### config.mk
export PLATFORM = ihp-sg13g2
export DESIGN_NAME = pc_shot_engine
export DESIGN_NICKNAME = d
export VERILOG_FILES = /design/src/rtl/pc_shot_engine.sv
export SDC_FILE = /design/constraint.sdc
export NUM_CORES = 1
export LEC_CHECK = 0
export BUFFER_PORTS_ARGS = -buffer_cell sg13g2_buf_1
export CORE_ASPECT_RATIO = 0.8
export CORE_MARGIN = 30
export CORE_UTILIZATION = 50
export CTS_BUF_LIST = sg13g2_buf_8 sg13g2_buf_16
export CTS_CLUSTER_SIZE = 5
export DETAILED_ROUTE_END_ITERATION = 12
export PLACE_DENSITY = 0.71
export SYNTH_ARGS = -nofsm -noshare
export SYNTH_HDL_FRONTEND = slang
export SYNTH_SLANG_ARGS = --single-unit
### constraint.sdc
create_clock -name clk -period 3.5 [get_ports clk]
set_clock_uncertainty 0.05 [all_clocks]
set_input_delay 0.7 -clock clk [delete_from_list [all_inputs] [get_ports clk]]
set_output_delay 0.7 -clock clk [all_outputs]
set_load 0.01 [all_outputs]
### src/rtl/pc_shot_engine.sv
// Computer-opponent shot engine: waits out a think delay, picks an unshot player cell
// (LFSR + linear probe), scores it against the latched fleet. Optional hunt mode: PC_HUNT_EN.
module pc_shot_engine #(
    parameter int          BOARD_N      = 5,
    parameter int          THINK_CYCLES = 16,
    parameter logic [7:0]  LFSR_SEED    = 8'hA5,
    localparam int         CELLS        = BOARD_N * BOARD_N,
    localparam int         IDX_W        = $clog2(CELLS)
) (
    input  logic             clk,
    input  logic             rst,
    input  logic             setup_State,
    input  logic             pc_turn_State,
    input  logic [CELLS-1:0] player_board,
    output logic             pc_has_move,
    output logic             player_ships_zero,
    output logic [CELLS-1:0] shot_map,
    output logic [CELLS-1:0] hit_map,
    output logic [IDX_W-1:0] last_idx,
    output logic             last_hit
);

    localparam int CNT_W = (THINK_CYCLES > 1) ? $clog2(THINK_CYCLES) : 1;

    typedef enum logic [2:0] {IDLE, THINK, PICK, FIRE, DONE} state_t;

    state_t           state;
    logic [CELLS-1:0] occ;
    logic [IDX_W:0]   remaining;
    logic             loaded;
    logic [7:0]       lfsr;
    logic [CNT_W-1:0] cnt;
    logic [IDX_W-1:0] cand;
    logic [IDX_W-1:0] lfsr_cand;
    logic [IDX_W-1:0] pick_cand;

    assign lfsr_cand         = IDX_W'(32'(lfsr) % CELLS);
    assign player_ships_zero = loaded && (remaining == '0);

    // Fibonacci LFSR x^8+x^6+x^5+x^4+1; free-running so the pick depends on turn timing.
    always_ff @(posedge clk or negedge rst) begin
        if (!rst)
            lfsr <= LFSR_SEED;
        else
            lfsr <= {lfsr[6:0], lfsr[7] ^ lfsr[5] ^ lfsr[4] ^ lfsr[3]};
    end

`ifdef PC_HUNT_EN
    logic             hunt;
    logic             hunt_ok;
    logic [IDX_W-1:0] hunt_idx;
    logic [IDX_W-1:0] up_i;
    logic [IDX_W-1:0] right_i;
    logic [IDX_W-1:0] down_i;
    logic [IDX_W-1:0] left_i;
    int               row;
    int               col;

    // After a hit, try the unshot orthogonal neighbours in order up, right, down, left.
    always_comb begin
        row      = int'(last_idx) / BOARD_N;
        col      = int'(last_idx) % BOARD_N;
        up_i     = last_idx - IDX_W'(BOARD_N);
        right_i  = last_idx + IDX_W'(1);
        down_i   = last_idx + IDX_W'(BOARD_N);
        left_i   = last_idx - IDX_W'(1);
        hunt_ok  = 1'b0;
        hunt_idx = '0;
        if (row > 0 && !shot_map[up_i]) begin
            hunt_ok  = 1'b1;
            hunt_idx = up_i;
        end else if (col < BOARD_N - 1 && !shot_map[right_i]) begin
            hunt_ok  = 1'b1;
            hunt_idx = right_i;
        end else if (row < BOARD_N - 1 && !shot_map[down_i]) begin
            hunt_ok  = 1'b1;
            hunt_idx = down_i;
        end else if (col > 0 && !shot_map[left_i]) begin
            hunt_ok  = 1'b1;
            hunt_idx = left_i;
        end
    end

    assign pick_cand = (hunt && hunt_ok) ? hunt_idx : lfsr_cand;
`else
    assign pick_cand = lfsr_cand;
`endif

    // Turn sequencer; setup overrides everything and reloads the fleet.
    always_ff @(posedge clk or negedge rst) begin
        if (!rst) begin
            state       <= IDLE;
            pc_has_move <= 1'b0;
            shot_map    <= '0;
            hit_map     <= '0;
            occ         <= '0;
            last_idx    <= '0;
            last_hit    <= 1'b0;
            remaining   <= '0;
            loaded      <= 1'b0;
            cnt         <= '0;
            cand        <= '0;
`ifdef PC_HUNT_EN
            hunt        <= 1'b0;
`endif
        end else if (setup_State) begin
            occ         <= player_board;
            shot_map    <= '0;
            hit_map     <= '0;
            remaining   <= (IDX_W+1)'($countones(player_board));
            loaded      <= 1'b1;
            state       <= IDLE;
            pc_has_move <= 1'b0;
`ifdef PC_HUNT_EN
            hunt        <= 1'b0;
`endif
        end else begin
            case (state)
                IDLE: begin
                    if (pc_turn_State) begin
                        state <= THINK;
                        cnt   <= '0;
                    end
                end
                THINK: begin
                    if (!pc_turn_State) begin
                        state <= IDLE;
                    end else if (cnt == CNT_W'(THINK_CYCLES - 1)) begin
                        state <= PICK;
                        cand  <= pick_cand;
                    end else begin
                        cnt <= cnt + CNT_W'(1);
                    end
                end
                PICK: begin
                    if (!pc_turn_State) begin
                        state <= IDLE;
                    end else if (&shot_map) begin
                        state       <= DONE;
                        pc_has_move <= 1'b1;
                    end else if (!shot_map[cand]) begin
                        state <= FIRE;
                    end else begin
                        cand <= (cand == IDX_W'(CELLS - 1)) ? '0 : cand + IDX_W'(1);
                    end
                end
                FIRE: begin
                    shot_map[cand] <= 1'b1;
                    last_idx       <= cand;
                    last_hit       <= occ[cand];
                    if (occ[cand]) begin
                        hit_map[cand] <= 1'b1;
                        if (remaining != '0)
                            remaining <= remaining - (IDX_W+1)'(1);
                    end
`ifdef PC_HUNT_EN
                    hunt           <= occ[cand];
`endif
                    state          <= DONE;
                    pc_has_move    <= 1'b1;
                end
                DONE: begin
                    if (!pc_turn_State) begin
                        state       <= IDLE;
                        pc_has_move <= 1'b0;
                    end
                end
                default: state <= IDLE;
            endcase
        end
    end

endmodule

==> After elaboration in Yosys (flattened, before gate mapping) <==
Index checks and enable logic that the tools add are counted.
{ "word_totals": {"inputBits": 29, "elab_cells": 126, "ff_bits": 109} }
{ "op_classes": {"order_cmp": 2, "n_div": 1, "n_eq_ne": 19, "addsub": 27, "bitwise_logic": 6, "n_reduce_logical": 19, "n_mux": 40} }
{ "op_table": {"columns": ["operator", "count"], "rows": [
  ["two-way mux 25 bit", 5],
  ["OR 25 bit", 2],
  ["remainder unit 8 x 5 -> 32 bit, second input constant", 1],
  ["two-way mux 5 bit", 6],
  ["AND reduction 25 bit", 1],
  ["adder 1 x 1 -> 2 bit", 12],
  ["two-way mux 3 bit", 8],
  ["two-way mux 6 bit", 4],
  ["adder 2 x 2 -> 3 bit", 6],
  ["one-hot mux 3 bit (5 select lines)", 1],
  ["!= test 2 bit, second input constant", 7],
  ["adder 3 x 3 -> 4 bit", 3],
  ["two-way mux 4 bit", 3],
  ["!= test 3 bit, second input constant", 4],
  ["binary-select mux 1 bit (select 5 bit)", 2],
  ["one-hot mux 5 bit (2 select lines)", 1],
  ["nonzero test 2 bit", 5],
  ["one-hot mux 4 bit (2 select lines)", 1],
  ["AND reduction 4 bit", 2],
  ["two-way mux 1 bit", 7],
  ["AND reduction 7 bit", 1],
  ["adder 5 x 5 -> 6 bit", 1],
  ["== test 3 x 2 -> 1 bit, second input constant", 2],
  ["zero test 6 bit", 1],
  ["24 further kinds", 28]
]} }

==> Logic depth before layout (Yosys ltp) <==
Gate-level depths: netlist of the first run.
{ "logic_depth": {"word_depth": 8, "ltp_mapped": 18, "mapped_depth_nobuf": 13} }

==> Worst setup path before layout of the first run <==
Ideal clock, no wire load.
{ "synth_path": {"path_kind": "input to register", "from": "input player_board[1]", "to": "register remaining[3]", "path_stages": 18, "t_required_ps": 3312, "t_arrival_ps": 2694, "setup_ps": 138, "path_buffers": 5, "path_slack_ps": 617, "path_cell_list": "buf_2 > xnor2_1 > xnor2_1 > xnor2_1 > o21ai_1 > a22oi_1 > or3_2 > buf_2 > and2_1 > buf_8 > a221oi_1 > or4_1 > buf_4 > buf_4 > nor2_1 > o21ai_1 > nand4_1 > a221oi_1"} }
{ "synth_between": {"elab_chain_cells": 6} }
{ "synth_lines": {"columns": ["element", "line_no", "rtl"], "rows": [
  ["from (decl)", "14", "input logic [CELLS-1:0] player_board,"],
  ["adder 1 x 1 -> 2 bit (implied by the code)", "110", "remaining <= (IDX_W+1)'($countones(player_board));"],
  ["adder 2 x 2 -> 3 bit (implied by the code)", "110", null],
  ["adder 3 x 3 -> 4 bit (implied by the code)", "110", null],
  ["adder 4 x 4 -> 5 bit (implied by the code)", "110", null],
  ["adder 5 x 5 -> 6 bit (implied by the code)", "110", null],
  ["two-way mux 6 bit", "106", "end else if (setup_State) begin"],
  ["to (signal assigned)", "110", null],
  ["to (signal assigned)", "154", "remaining <= remaining - (IDX_W+1)'(1);"],
  ["to (decl)", "29", "logic [IDX_W:0] remaining;"]
]} }
No other way between the ends.
A chain may end at the register's enable or synchronous reset.

==> Worst setup path after layout of the first run <==
{ "layout_path": {"from": "input player_board[9]", "to": "register remaining[3]"} }
Same word-level chain as after synthesis.

==> results of run 1 <==
[kinds of logic (layout without fill, tap and decap cells)]
kind of cell	after synthesis	in the layout	synth area share
flip-flops	109	109	0.4302
AO/OA/AOI/OAI	196	196	0.1574
buffers and inverters	101	193	0.06095
XOR/XNOR	43	43	0.05028
AND/OR/NAND/NOR	299	299	0.2042
multiplexers	52	52	0.09705
[state kept, by name, summed over array words and instances, names as in the netlist]
signal       flops
lfsr             8
shot_map        25
hit_map         25
last_idx         5
last_hit         1
pc_has_move      1
cnt              4
cand             5
loaded           1
occ             25
remaining        6
state            3
[worst min-delay path, cell delays in order (launching register included)]
cell	delay, ns
dfrbpq_1	0.17
a21oi_1	0.04
nor2_1	0.03
[per-layer routing]
layer,track usage,up-vias
Metal1,-,3039
Metal2,0.1660,2717
Metal3,0.1178,119
Metal5,0.0002940,-
Metal4,0.00009353,7
[path summary, 6_finish.rpt]
kind	start	to	slack, ns
setup reg to reg	lfsr[7]	cand[2]	0.95
hold / removal	hit_map[17]	hit_map[17]	0.23
min in group asynchronous	rst	state[0]	0.68
hold reg to reg	hit_map[17]	hit_map[17]	0.23
max in group asynchronous	rst	remaining[4]	1.82
setup / recovery	player_board[9]	remaining[3]	0.54
[placed cells by master, fill, tap and decap left out, drive strengths merged]
cell,n
mux4,13
nor4,4
inv,34
nand4,10
or4,1
a21o,17
nand3b,2
xor2,9
nor2b,12
nand2,60
and2,21
xnor2,34
a21oi,89
o21ai,56
nor2,99
dfrbpq,109
or3,4
nand2b,23
nand3,18
a22oi,21
nor3,24
buf,159
or2,10
a221oi,13
mux2,39
and4,5
and3,6
[final cells by class]
| cell class | instances | area, sq um | area share |
|---|---|---|---|
| Timing Repair Buffer | 142 | 1032 | 0.07578 |
| Clock inverter | 3 | 16.33 | 0.001199 |
| Sequential cell | 109 | 5340 | 0.3919 |
| Clock buffer | 17 | 749.3 | 0.05500 |
| Inverter | 31 | 168.7 | 0.01239 |
| Multi-Input combinational cell | 590 | 6318 | 0.4637 |
[power groups by stage]
stage / clock network, uW / registers (uW) / logic, uW
3_5_place_dp: 0 / 1800 / 559
3_3_place_gp: 0 / 1800 / 549
2_1_floorplan: 0 / 1790 / 482
6_report: 1030 / 1790 / 564
5_1_grt: 1090 / 1790 / 629
4_1_cts: 1050 / 1790 / 562
[stage by stage]
| step | util | power, uW | std cells | instance area (sq um) |
|---|---|---|---|---|
| after floorplan | - | 2270 | 800 | 12410 |
| after global placement | 0.5233 | 2350 | 872 | 12860 |
| after detailed placement | 0.5233 | 2361 | 872 | 12860 |
| after CTS | 0.5545 | 3395 | 892 | 13620 |
| after global routing | 0.5545 | 3509 | 892 | 13620 |
| final | 0.5545 | 3383 | 892 | 13620 |
==> results_dict.tcl, run 1 <==
set metrics [dict create \
    outcome "finished with violations" \
    violations "fanout limit" \
    postRouteAntennaNets 0 \
    clkPwrFrac 0.305 \
    syn_inst 800 \
    die_w_um 236.2 \
    drt_iter0_drc 290 \
    end_kind "flip-flop" \
    ys_ff_latch 109 \
    cts_root_buf "buf_8" \
    synth_common_cells "dfrbpq_1, nor2_1, a21oi_1" \
    crit_path_max_fanout 8 \
    num_vias 5882 \
    gp_congestion 0.5275 \
    yosys_warnings 1 \
    coreArea_sq_um 24570 \
    path_cells "buf_1 -> xnor2_1 -> xnor2_1 -> xnor2_1 -> o21ai_1 -> a22oi_1 -> o21ai_1 -> and2_1 -> a221oi_1 -> or4_1 -> mux2_1 -> nor2b_1 -> nand4_1 -> a221oi_1" \
    die_h_um 200.9 \
    grt_max_degree 17 \
    synth_area_per_cell_sq_um 15.52 \
    crit_required_ns 3.59 \
    drive_gt1_frac 0.02691 \
    arrival_ns 3.06 \
    synth_area_sq_um 12410 \
    p_leak_uw 0.7638 \
    synth_flop_cell "dfrbpq_1" \
    cts_hold_buf 0 \
    wire_per_inst_um 27.91 \
    clkTransAtPathRegs_ns 0.03 \
    synth_nets 829 \
    taps 0 \
    p_sw_uw 701.5 \
    layout.nets 920 \
    worst_setup_path_start_kind "input port" \
    drt-pass1-iter-count 5 \
    clk_latency_ns 0.30 \
    reg2reg_depth 15 \
    dr_wl_metal3_um 11510 \
    grt_pass1_wl_um 38920 \
    crit_cells 14 \
    worstMarginPinSlew_ns 0.6150 \
    path_delay_family "compound AO/OA/AOI/OAI gates" \
    intPower_uw 2680 \
    hold_path_depth 2 \
    topRoutingLayerUsed "Metal5" \
    max_freq_ghz 0.3374 \
    start_util 0.5052 \
    slew_violations 0 \
    worst-setup-path-type "in2reg" \
    hold_viol 0 \
    post_cts_resized 0 \
    p_sw_frac 0.2074 \
    tns_ns 0 \
    metal2_length_um 12790 \
    antenna_cells 0 \
    dieArea_sq_um 47450 \
    synth_top_area_frac 0.4302 \
    hp-class "reg2reg" \
    area_growth_pct 9.748 \
    pre_cts_slack_ns 0.2726 \
    ir_drop_mv 5.719 \
    fin_ws_ns 0.5359 \
    cts_buffers 17 \
    cp.buffers_inverters 1 \
    yosysTopAreaCell "dfrbpq_1" \
    seq_power_share 0.528 \
    grt_usage 0.06977 \
    clockBufferDepth 2 \
    metal4WireLength_um 513 \
    clock_sinks 109 \
    io-pin-count 87 \
    synth.area.top_cells "dfrbpq_1, a21oi_1, nor2_1" \
    dp_hpwl_um 19860 \
    io_buffers 86 \
    drv_fanout 1 \
    drv_cap 0 \
    cp_common_cell "xnor2_1" \
    fin_crit_ns 2.964 \
    row_count 37 \
    nFillCells 1315 \
    grt_setup_unrepaired "false" \
    grt_pass1_vias 6017 \
    max_slew_margin 0.7547 \
    finalCritPeriodShare 0.8469 \
    finalWirelength_um 24900 \
    power_density_nw_per_um2 248.3 \
    post-synth-top-count-cell "dfrbpq_1" \
    cpPeakStageDelay_ns 0.34 \
    vias_per_cell 6.594 \
    antenna_found_initial 0 \
    crit_path_top_delay_cell "or4_1" \
    setup_viol 0 \
    htree_levels 4 \
    ys_types 36 \
    grt_overflow 0 \
    cts_setup_buffers 0 \
    tritoncts "done" \
    drc 0 \
    worst_hold_slack_ns 0.2251 \
    combPwrFrac 0.167 \
    ys_seq_area_frac 0.4302 \
]
Note: power is estimated with default switching activity, not from simulation.
==> run 2: changes to the inputs <==
- clock period: 3.5 -> 3.03 ns (I/O delays scaled with it)
==> run 2 against run 1 <==
Compared with the run above: the run still ends with fanout limit unresolved; clock power increased by 16%; total power rose by 16%; critical endpoint is now remaining[4]; hold slack better by 0.0040 ns; largest power group unchanged; clock-buffer cell count did not move.
==> results_dict.tcl, run 2 (same netlist as run 1, synthesis figures left out) <==
set metrics [dict create \
    outcome "finished with violations" \
    violations "fanout limit" \
    hold_path_depth 2 \
    finalCritPeriodShare 0.8872 \
    layout.nets 929 \
    slew_violations 0 \
    r2r_slack_ns 0.58 \
    end_kind "flip-flop" \
    tns_ns 0 \
    grt_pass1_wl_um 39150 \
    post_cts_resized 0 \
    dp_hpwl_um 20040 \
    cts_root_buf "buf_8" \
    ir_drop_mv 8.898 \
    cts_buffers 17 \
    vias_per_cell 6.487 \
    min_to "hit_map[17]" \
    ff_latch_area_sq_um 5340 \
    crit_required_ns 3.16 \
    dieArea_sq_um 47450 \
    fin_crit_ns 2.688 \
    die_w_um 236.2 \
    setup_viol 0 \
    cts_hold_buf 0 \
    drt-pass1-iter-count 4 \
    max_freq_ghz 0.3720 \
    multi_input_area_sq_um 6318 \
    arrival_ns 2.82 \
    coreArea_sq_um 24570 \
    drv_fanout 1 \
    rr_startpoint "lfsr[7]" \
    wire_per_inst_um 28.01 \
    clkTransAtPathRegs_ns 0.03 \
    reg2reg_depth 14 \
    io_buffers 86 \
    die_h_um 200.9 \
    drt_iter0_drc 291 \
    drv_cap 0 \
    p_leak_uw 0.7512 \
    drc 0 \
    num_vias 5845 \
    reg_top3 "hit_map (25), occ (25), shot_map (25)" \
    antenna_cells 0 \
    clk_latency_ns 0.30 \
    final_common_cell "buf_1" \
    area_growth_pct 10.26 \
    grt_max_degree 17 \
    gp_congestion 0.5265 \
    finalPower_uw 3916 \
    power_density_nw_per_um2 286.1 \
    clockBufferDepth 2 \
    grt_usage 0.07055 \
    worst_setup_path_start_kind "input port" \
    postRouteAntennaNets 0 \
    layout_common_cells "buf_1, dfrbpq_1, nor2_1" \
    io-pin-count 87 \
    clock_sinks 109 \
    grt_overflow 0 \
    cts_setup_buffers 0 \
    min_from "hit_map[17]" \
    row_count 37 \
    drive_gt1_frac 0.02553 \
    hp-class "reg2reg" \
    start_util 0.5052 \
    crit_path_max_fanout 8 \
    tritoncts "done" \
    worstMarginPinSlew_ns 0.5450 \
    grt_pass1_vias 5926 \
    reg2reg_to "cand[2]" \
    max_slew_margin 0.7826 \
    worst-setup-path-type "in2reg" \
    taps 0 \
    hold_viol 0 \
    nFillCells 1348 \
    finalWirelength_um 25240 \
    grt_setup_unrepaired "false" \
    htree_levels 4 \
    antenna_found_initial 0 \
]
## run 2: worst max-delay path by stage
stage,from,to,cells after the start
2_1_floorplan,player_board[1],remaining[3],18
3_3_place_gp,player_board[13],remaining[3],14
3_5_place_dp,player_board[24],remaining[4],15
4_1_cts,player_board[24],remaining[3],14
5_1_grt,player_board[24],remaining[4],15
6_report,player_board[24],remaining[4],15
## run 2: area by class of cell
class,count,share of cell area
multi-input cells,590,0.4616
flip-flops and latches,109,0.3901
inverters,31,0.01233
repair buffers,151,0.08006
clock inverters,3,0.001193
clock buffers,17,0.05475
## run 2: power breakdown
| part | internal (uW) | switching, uW |
|---|---|---|
| combinational | 280 | 378 |
| sequential | 2030 | 36.5 |
| clock | 793 | 399 |
## run 2: per-layer routing
layer,up-vias,global-route usage,wire [um]
Metal3,96,0.1170,11470
Metal4,0,0,510
Metal5,-,0,0
Metal1,3060,-,-
Metal2,2689,0.1711,13260
## run 2: critical path: stages
cell and delay [ns]:
buf_1 0.14, xnor2_1 0.14, xnor2_1 0.12, xnor2_1 0.18, o21ai_1 0.21, a22oi_1 0.13
or3_2 0.23, and2_1 0.12, a221oi_1 0.14, or4_1 0.22, buf_1 0.16, nor2_1 0.06
o21ai_1 0.09, nand4_1 0.13, mux2_1 0.13
## run 2: per-stage QoR
stage	area [sq um]	utilization	setup WS [ns]	cells	hold slack [ns]
global placement	12920	0.5259	0.1343	881	0.2179
CTS	13690	0.5571	0.3711	901	0.2307
global route	13690	0.5571	0.1678	901	0.2458
detailed placement	12920	0.5259	0.06875	881	0.2226
finish	13690	0.5571	0.3417	901	0.2291
floorplan	12410	-	0.2415	800	0.1684
==> run 3: changes to the inputs <==
- clock period: 3.03 -> 3.2 ns (I/O delays scaled with it)
==> run 3 against run 2 <==
Compared with the run above: the run still ends with fanout limit unresolved; global-route usage shrank 0.062 points; worst setup slack gained 0.034 ns; combinational power shrank 4.7%; total power decreased by 5.2%; final cell count shrank 0.33%; first-iteration DRC count decreased by 6.5%; non-clock buffer count is 3 lower; critical endpoint is now remaining[3]; highest routed layer unchanged.
==> results_dict.tcl, run 3 (same netlist as run 1, synthesis figures left out) <==
set metrics [dict create \
    dp_cells 878 \
    reg_top3 "hit_map (25), occ (25), shot_map (25)" \
    hp-class "reg2reg" \
    drt_iter0_drc 272 \
    violations "fanout limit" \
    final_common_cell "buf_1" \
    cpPeakStageDelay_ns 0.24 \
    crit_path_max_fanout 7 \
    path_cells "buf_1 -> xnor2_1 -> xnor2_1 -> xnor2_1 -> o21ai_1 -> a22oi_1 -> or3_2 -> and2_1 -> a221oi_1 -> or4_1 -> buf_1 -> nor3_1 -> a21oi_1 -> nand4_1 -> a221oi_1" \
    grt_max_degree 17 \
    io-pin-count 87 \
    post_cts_resized 0 \
    die_h_um 200.9 \
    end_kind "flip-flop" \
    drv_fanout 1 \
    taps 0 \
    postRouteAntennaNets 0 \
    layout_common_cells "buf_1, dfrbpq_1, nor2_1" \
    cts_setup_buffers 0 \
    clock_sinks 109 \
    metal2_length_um 13250 \
    drc 0 \
    start_util 0.5052 \
    crit_required_ns 3.31 \
    grt_usage 0.06993 \
    drv_cap 0 \
    clockBufferDepth 2 \
    cp.buffers_inverters 2 \
    antenna_cells 0 \
    area_growth_pct 10.10 \
    dr_wl_metal3_um 11270 \
    slew_violations 0 \
    ir_drop_mv 3.398 \
    cts_root_buf "buf_8" \
    gp_congestion 0.5339 \
    clkTransAtPathRegs_ns 0.03 \
    seq_power_share 0.526 \
    wire_per_inst_um 28.24 \
    worst-setup-path-type "in2reg" \
    outcome "finished with violations" \
    vias_per_cell 6.599 \
    arrival_ns 2.93 \
    finalCritPeriodShare 0.8826 \
    layout.nets 926 \
    grt_setup_unrepaired "false" \
    max_freq_ghz 0.3541 \
    combPwrFrac 0.169 \
    cp_common_cell "xnor2_1" \
    num_vias 5926 \
    p_sw_uw 775.5 \
    dpl_cell_area_sq_um 12900 \
    max_slew_margin 0.7602 \
    die_w_um 236.2 \
    htree_levels 4 \
    p_sw_frac 0.2089 \
    dp_hpwl_um 19940 \
    path_delay_family "simple AND/OR/NAND/NOR gates" \
    drt-pass1-iter-count 4 \
    p_leak_uw 0.7561 \
    crit_path_top_delay_cell "or3_2" \
    fin_crit_ns 2.824 \
    cts_buffers 17 \
    power_density_nw_per_um2 271.6 \
    io_buffers 86 \
    worstMarginPinSlew_ns 0.6013 \
    metal4WireLength_um 831 \
    grt_pass1_wl_um 38710 \
    cts_hold_buf 0 \
    finalWirelength_um 25360 \
    setup_viol 0 \
    drive_gt1_frac 0.02673 \
    coreArea_sq_um 24570 \
    stdcell_count 898 \
    worst_setup_path_start_kind "input port" \
    intPower_uw 2936 \
    fin_ws_ns 0.3758 \
    clk_latency_ns 0.30 \
    tns_ns 0 \
    grt_pass1_vias 5789 \
    pre_cts_slack_ns 0.1229 \
    antenna_found_initial 0 \
    dieArea_sq_um 47450 \
    row_count 37 \
    grt_overflow 0 \
    tritoncts "done" \
    hold_viol 0 \
    clkPwrFrac 0.305 \
    final_area_sq_um 13670 \
]
-- run 3: tightest hold or removal path: cells and delay by family, from the launching register on --
family | cells | cell delay [ns]
compound gates | 1 | 0.04
flops | 1 | 0.17
simple gates | 1 | 0.03
-- run 3: area by class of cell --
type / count / area, sq um
clock inverter: 3 / 16.33
sequential: 109 / 5340
multi-input combinational: 590 / 6318
timing repair buffer: 148 / 1076
inverter: 31 / 168.7
fill: 1337 / 10900
clock buffer: 17 / 749.3
-- run 3: per-layer routing --
layer / track usage / part of all wire / vias to the layer above
Metal5: 0 / 0 / -
Metal2: 0.1729 / 0.52 / 2705
Metal3: 0.1122 / 0.44 / 166
Metal4: 0.001403 / 0.033 / 0
Metal1: - / - / 3055
-- run 3: worst paths after layout --
| check | startpoint | cells past startpoint | to | slack [ns] |
|---|---|---|---|---|
| min in group asynchronous | rst | 1 | shot_map[17] | 0.61 |
| hold reg to reg | hit_map[17] | 2 | hit_map[17] | 0.23 |
| hold / removal | hit_map[17] | 2 | hit_map[17] | 0.23 |
| setup reg to reg | lfsr[2] | 14 | cand[2] | 0.78 |
| setup / recovery | player_board[7] | 15 | remaining[3] | 0.38 |
| max in group asynchronous | rst | 5 | remaining[4] | 1.66 |
-- run 3: power by group through the flow --
stage	registers (uW)	clock network (uW)	logic, uW
floorplan	1960	0	527
global placement	1970	0	608
detailed placement	1970	0	619
CTS	1950	1140	622
global route	1960	1190	692
finish	1950	1130	627
-- run 3: through the flow --
step	total power (uW)	hold WS (ns)	util
6_report	3713	0.2280	0.5563
5_1_grt	3840	0.2432	0.5563
4_1_cts	3722	0.2297	0.5563
3_5_place_dp	2590	0.2215	0.5251
3_3_place_gp	2577	0.2191	0.5251
2_1_floorplan	2483	0.1684	-
